## config.mk

```make
export PLATFORM = ihp-sg13g2
export DESIGN_NAME = button_event_gen
export DESIGN_NICKNAME = d
export VERILOG_FILES = /design/src/rtl/button_pkg.sv /design/src/rtl/debounce_filter.sv /design/src/rtl/button_event_gen.sv
export SDC_FILE = /design/constraint.sdc
export NUM_CORES = 1
export LEC_CHECK = 0
export ABC_AREA = 0
export BUFFER_PORTS_ARGS = -buffer_cell sg13g2_buf_2
export CORE_ASPECT_RATIO = 0.75
export CORE_MARGIN = 20
export CORE_UTILIZATION = 56
export CTS_BUF_LIST = sg13g2_buf_8
export CTS_CLUSTER_SIZE = 7
export DETAILED_ROUTE_END_ITERATION = 10
export HOLD_SLACK_MARGIN = 0.12
export PLACE_DENSITY = 0.79
export SETUP_SLACK_MARGIN = 0.5
export SYNTH_ARGS = -nofsm -noshare
export SYNTH_HDL_FRONTEND = slang
export SYNTH_SLANG_ARGS = --single-unit
```

## constraint.sdc

```tcl
create_clock -name Clk -period 1.32 [get_ports Clk]
set_input_delay 0.264 -clock Clk [delete_from_list [all_inputs] [get_ports Clk]]
set_output_delay 0.264 -clock Clk [all_outputs]
set_load 0.005 [all_outputs]
```

## src/rtl/button_pkg.sv

```systemverilog
// -----------------------------------------------------------------------------
// button_pkg
//   Shared types for the button event generator: the event codes that appear on
//   the event port and the states of the press/hold tracking FSM, plus the
//   request record the FSM hands to the event register.
// -----------------------------------------------------------------------------
package button_pkg;

   // Encoding is visible on evt_code, so values are pinned explicitly.
   typedef enum logic [1:0] {
      EVT_PRESS   = 2'd0,
      EVT_RELEASE = 2'd1,
      EVT_LONG    = 2'd2,
      EVT_REPEAT  = 2'd3
   } btn_evt_t;

   typedef enum logic [1:0] {
      ST_IDLE,
      ST_PRESSED,
      ST_HELD
   } btn_state_t;

   // One-cycle event request from the FSM to the event register.
   typedef struct packed {
      logic     fire;
      btn_evt_t code;
   } evt_req_t;

endpackage

```

## src/rtl/debounce_filter.sv

```systemverilog
// -----------------------------------------------------------------------------
// debounce_filter
//   Normalises button polarity, synchronises the raw pin into the Clk domain
//   and accepts a new level only after it has been seen for STABLE_CYCLES
//   consecutive synchronised samples.
//
// Ports
//   Clk    in   system clock
//   reset  in   synchronous, active-high reset
//   in     in   raw asynchronous button pin
//   level  out  debounced state, 1 = pressed
// -----------------------------------------------------------------------------
module debounce_filter #(
   parameter int unsigned STABLE_CYCLES = 480_000,
   parameter bit          ACTIVE_LOW    = 1'b1,
   parameter int unsigned CNT_WIDTH     = 26
) (
   input  logic Clk,
   input  logic reset,
   input  logic in,
   output logic level
);

   localparam logic [CNT_WIDTH-1:0] STAB_LAST = CNT_WIDTH'(STABLE_CYCLES - 1);

   logic                 pressed_raw;
   logic [1:0]           sync;
   logic                 s;
   logic [CNT_WIDTH-1:0] stab_cnt;

   // After this, 1 always means "pressed", whatever the board wiring.
   assign pressed_raw = ACTIVE_LOW ? ~in : in;
   assign s           = sync[1];

   // NOTE: sequential state uses non-blocking assignments so every flop
   // samples the pre-edge value; blocking here would collapse the two-stage
   // synchroniser into a single stage.
   always_ff @(posedge Clk) begin
      if (reset) begin
         sync     <= 2'b00;   // not-pressed after polarity normalisation
         stab_cnt <= '0;
         level    <= 1'b0;
      end else begin
         sync <= {sync[0], pressed_raw};
         if (s == level) begin
            stab_cnt <= '0;
         end else if (stab_cnt == STAB_LAST) begin
            // Disagreement has lasted STABLE_CYCLES samples: accept it.
            level    <= s;
            stab_cnt <= '0;
         end else begin
            stab_cnt <= stab_cnt + 1'b1;
         end
      end
   end

endmodule

```

## src/rtl/button_event_gen.sv

```systemverilog
// -----------------------------------------------------------------------------
// button_event_gen
//   Debounced push-button to event stream: PRESS, RELEASE, LONG (held past
//   LONG_CYCLES) and REPEAT (every REPEAT_CYCLES after LONG). Events leave
//   through a single-entry valid/ready port; an event arriving while the port
//   is full and not being drained is dropped and flagged in sticky overflow.
//
// Ports
//   Clk             in   system clock, the only clock
//   reset           in   synchronous, active-high reset
//   btn_in          in   raw asynchronous button pin
//   level           out  debounced button state, 1 = pressed
//   evt_valid       out  event pending
//   evt_ready       in   consumer takes the event this cycle when evt_valid=1
//   evt_code        out  0=PRESS 1=RELEASE 2=LONG 3=REPEAT, stable while valid
//   overflow        out  sticky: an event was dropped
//   clear_overflow  in   clears overflow (a same-cycle drop wins)
// -----------------------------------------------------------------------------
module button_event_gen
   import button_pkg::*;
#(
   parameter int unsigned STABLE_CYCLES = 480_000,
   parameter int unsigned LONG_CYCLES   = 48_000_000,
   parameter int unsigned REPEAT_CYCLES = 9_600_000,
   parameter bit          ACTIVE_LOW    = 1'b1,
   parameter int unsigned CNT_WIDTH     = 26
) (
   input  logic       Clk,
   input  logic       reset,
   input  logic       btn_in,
   output logic       level,
   output logic       evt_valid,
   input  logic       evt_ready,
   output logic [1:0] evt_code,
   output logic       overflow,
   input  logic       clear_overflow
);

   localparam logic [CNT_WIDTH-1:0] LONG_LAST   = CNT_WIDTH'(LONG_CYCLES - 1);
   localparam logic [CNT_WIDTH-1:0] REPEAT_LAST = CNT_WIDTH'(REPEAT_CYCLES - 1);

   btn_state_t           state;
   btn_state_t           state_next;
   logic [CNT_WIDTH-1:0] hold_cnt;
   logic                 hold_clear;
   evt_req_t             req;
   btn_evt_t             evt_code_q;
   logic                 drop;

   debounce_filter #(
      .STABLE_CYCLES (STABLE_CYCLES),
      .ACTIVE_LOW    (ACTIVE_LOW),
      .CNT_WIDTH     (CNT_WIDTH)
   ) u_debounce (
      .Clk   (Clk),
      .reset (reset),
      .in    (btn_in),
      .level (level)
   );

   // ---------------------------------------------------------------- state reg
   always_ff @(posedge Clk) begin
      if (reset) begin
         state    <= ST_IDLE;
         hold_cnt <= '0;
      end else begin
         state    <= state_next;
         hold_cnt <= hold_clear ? '0 : hold_cnt + 1'b1;
      end
   end

   // --------------------------------------------------------------- next state
   // NOTE: every always_comb output gets a default before the case so no path
   // leaves it unassigned, which would otherwise infer a latch.
   always_comb begin
      state_next = state;
      case (state)
         ST_IDLE:    if (level) state_next = ST_PRESSED;
         ST_PRESSED: begin
            if (!level)                     state_next = ST_IDLE;
            else if (hold_cnt == LONG_LAST) state_next = ST_HELD;
         end
         ST_HELD:    if (!level) state_next = ST_IDLE;
         default:    state_next = ST_IDLE;
      endcase
   end

   // ------------------------------------------------------------------ outputs
   // Release is tested first so it wins over a same-cycle LONG/REPEAT.
   always_comb begin
      req.fire   = 1'b0;
      req.code   = EVT_PRESS;
      hold_clear = 1'b0;
      case (state)
         ST_IDLE: begin
            hold_clear = 1'b1;
            if (level) begin
               req.fire = 1'b1;
               req.code = EVT_PRESS;
            end
         end
         ST_PRESSED: begin
            if (!level) begin
               req.fire   = 1'b1;
               req.code   = EVT_RELEASE;
               hold_clear = 1'b1;
            end else if (hold_cnt == LONG_LAST) begin
               req.fire   = 1'b1;
               req.code   = EVT_LONG;
               hold_clear = 1'b1;
            end
         end
         ST_HELD: begin
            if (!level) begin
               req.fire   = 1'b1;
               req.code   = EVT_RELEASE;
               hold_clear = 1'b1;
            end else if (hold_cnt == REPEAT_LAST) begin
               req.fire   = 1'b1;
               req.code   = EVT_REPEAT;
               hold_clear = 1'b1;
            end
         end
         default: hold_clear = 1'b1;
      endcase
   end

   // ------------------------------------------------------------- event port
   // The slot can take a new event when empty or when it is drained this cycle.
   assign drop = req.fire && evt_valid && !evt_ready;

   always_ff @(posedge Clk) begin
      if (reset) begin
         evt_valid  <= 1'b0;
         evt_code_q <= EVT_PRESS;
         overflow   <= 1'b0;
      end else begin
         if (req.fire) begin
            if (!evt_valid || evt_ready) begin
               evt_valid  <= 1'b1;
               evt_code_q <= req.code;
            end
         end else if (evt_ready) begin
            evt_valid <= 1'b0;
         end

         if (drop) begin
            overflow <= 1'b1;
         end else if (clear_overflow) begin
            overflow <= 1'b0;
         end
      end
   end

   assign evt_code = evt_code_q;

endmodule

```

==> key figures <==
Run status
  – Status: finished with violations
  – Failing checks: max-fanout violations

Final layout
  – Fillers: 346
  – Final Non-Filler Cells: 465
  – Util after Layout: 78.4%
  – Nets: 457
  – Layout cell share with drive strength beyond 1: 30.5%
  – Number of diodes: 0
  – Synth-to-layout area growth: 32.7%

Pwr
  – Clock power frac: 37.4%
  – Design Power: 4.10 mW
  – Leak Pwr: 192 nW
  – Sw power: 603 uW
  – Sw frac: 14.7%
  – Int Pwr: 3.50 mW
  – Worst vdd ir: 12.2 mV
  – Share of power burned in combinational logic: 1.4%
  – Sequential share of power: 61.2%
  – Power density over the cells: 539 nW/um^2

Floorplanning
  – Num rows: 22
  – I/O pin total: 10
  – Taps Inserted: 0
  – Die width: 157 um
  – Die area: 20000 sq um
  – Chip height: 128 um
  – Initial Util: 59.1%
  – CORE AREA: 9700 sq um

Timing
  – Min Tclk post-route: 1.25 ns
  – Max-slew headroom: 91.1%
  – Setup TNS Final: 0 ns
  – Pins Over Slew Limit: 0
  – Final setup fails: 0
  – Period utilisation layout: 94.4%
  – Final Hold Fails: 0
  – RSZ-0062 raised after global routing: yes
  – Skew final: 0.00451 ns
  – Fmax: 803 MHz
  – Max-fanout violation count: 1
  – Worst Tran Pin Value: 0.222 ns

Worst setup path
  – Critical R2R Launch: hold_cnt[6]
  – Endpoint type of the worst setup path: register
  – Critical path's slowest cell: dfrbpq_2
  – CP max stage delay: 0.19 ns
  – Crit-path max FO: 8
  – CP startpoint kind: register
  – Worst reg2reg endpoint: hold_cnt[23]
  – Reg2Reg Setup Slack: 0.07 ns
  – Reg2Reg Depth: 7
  – Crit path DAT: 1.35 ns
  – Crit. Startpoint: hold_cnt[6]
  – Critical path, cell by cell: nand4_1 > buf_1 > nor3_2 > and2_2 > a21o_2 > buf_8 > nor2_2
  – Setup CP Type: register to register
  – Worst path required time: 1.42 ns

GRT
  – Antenna violations before repair: 0
  – Vias in the first global route: 2657
  – GR Overflow Total: 0
  – Global-route usage over all layers: 6.69%
  – Pin count of the biggest net entering global routing: 17
  – First-pass GRT wire length: 15100 um

CTS
  – Max H-tree Level: 4
  – Cts bufs inserted: 17
  – # hold bufs at CTS: 0
  – Clock root buffer: buf_8
  – Num Clock Sinks: 61
  – Clock Tree Buf Depth: 2
  – Worst-path clk slew: 0.03 ns
  – TritonCTS clock tree: built
  – Latest clock arrival within the worst-skew pair: 0.23 ns

Placement
  – Gpl congestion: 0.453
  – Inst Count DP: 394
  – I/O Buffers: 9
  – DP HPWL: 5970 um

Min path
  – Worst hold start: btn_in
  – Hold path endpoint: u_debounce.sync[0]
  – Hold WC Path Type: primary input to register
  – Hold Path Cell Cnt: 2

Logic synthesis
  – Count leader, synth: dfrbpq_1
  – Synthesis Warnings: 1
  – Syn Std Cell Area: 5730 sq um
  – Synth top cells by count: 61 x dfrbpq_1, 35 x xor2_1, 34 x nor2_1
  – Netlist cell types: 32
  – Top cells by area, synth: dfrbpq_1 52%, xor2_1 8.9%, nor2_1 4.3%, xnor2_1 4.3%, nor2_2 4.0%
  – Syn avg cell area: 18.4 sq um
  – Cell taking the most area after synthesis: dfrbpq_1
  – Top_reg_cell synth: dfrbpq_1
  – Cells after Synth: 312
  – Post-synth top area share: 52.2%
  – Flops & latches, synth: 61
  – Sequential share of the synthesized area: 52.2%

Routing
  – Aggregate routed wire length: 9910 um
  – DR iter-0 viols: 116
  – Final ANT Viol Nets: 0
  – DRT Pass-1 Iters: 4
  – DR vias: 2506
  – Wire length per cell: 21.3 um
  – Via/cell ratio: 5.39
  – DRC: 0

Run
  – # Max-Cap Violations: 0
how the worst max path moves through the flow:
stage	endpoint	slack (ns)
after floorplan	hold_cnt[10]	0.1
after global placement	hold_cnt[20]	0.04
after detailed placement	hold_cnt[19]	0.003
after CTS	hold_cnt[16]	0.12
after global routing	hold_cnt[23]	-0.02
final	hold_cnt[23]	0.07
power groups by stage:
stage | sequential, mW | combinational (mW) | clock [mW]
floorplan | 2.53 | 0.0284 | 0
global placement | 2.53 | 0.0351 | 0
detailed placement | 2.53 | 0.0354 | 0
CTS | 2.51 | 0.0418 | 1.55
global route | 2.51 | 0.0607 | 1.63
finish | 2.51 | 0.0559 | 1.53
kinds of logic after synthesis:
| logic type | Yosys count | synth area share (%) |
|---|---|---|
| compound gates | 15 | 2.75 |
| xor+xnor | 52 | 13.2 |
| buf+inv | 17 | 3.96 |
| flops | 61 | 52.2 |
| mux | 1 | 0.317 |
| other cells | 1 | 0.127 |
| simple gates | 165 | 27.5 |
cells in the final DEF, fill, tap and decap left out, types with 18 or more instances in the layout:
cell / count
tiehi: 61
nor2_2: 50
xor2_1: 35
inv_1: 22
buf_1: 34
buf_8: 31
buf_2: 19
dfrbpq_1: 45
nand2_1: 18
worst max-delay path: cells and delay by family, from the launching register on:
family          cells  cell delay (ns)
compound gates      1             0.18
buf+inv             2             0.24
flops               1             0.19
simple gates        4             0.52
per-stage QoR:
step	hold slack [ns]	setup slack [ns]	cell area [sq um]
6_report	0.159	0.0739	7600
5_1_grt	0.142	-0.0196	7600
4_1_cts	0.147	0.121	7330
3_5_place_dp	0.272	0.00283	6380
3_3_place_gp	0.256	0.0421	6380
2_1_floorplan	0.243	0.0955	6280
registers in the layout (all words and copies together) (netlist names):
signal / flops
evt_valid: 1
overflow: 1
state: 2
u_debounce.stab_cnt: 26
evt_code: 2
u_debounce.level: 1
hold_cnt: 26
u_debounce.sync: 2
layer usage:
metal	up-vias	global-route usage, %	routed length, um
Metal5	-	0	0
Metal2	1131	15.8	5530
Metal3	48	11.1	4130
Metal1	1327	-	-
Metal4	0	0.467	257
cell type report:
class	count	area, sq um	share of cell area (%)
Sequential cell	61	3020	39.7
Multi-Input combinational cell	233	2720	35.8
Timing Repair Buffer	71	900	11.8
Tie cell	61	443	5.82
Clock buffer	17	401	5.27
Clock inverter	15	81.6	1.07
Inverter	7	38.1	0.501
timing repair:
| item | 4_1_cts | 5_1_grt |
|---|---|---|
| setup buffers | 30 | 9 |
| setup endpoints to repair | 60 | 61 |
| pin swaps | 38 | 22 |
| gates resized for setup | 47 | 26 |
Note: power is estimated with default switching activity, not from simulation.
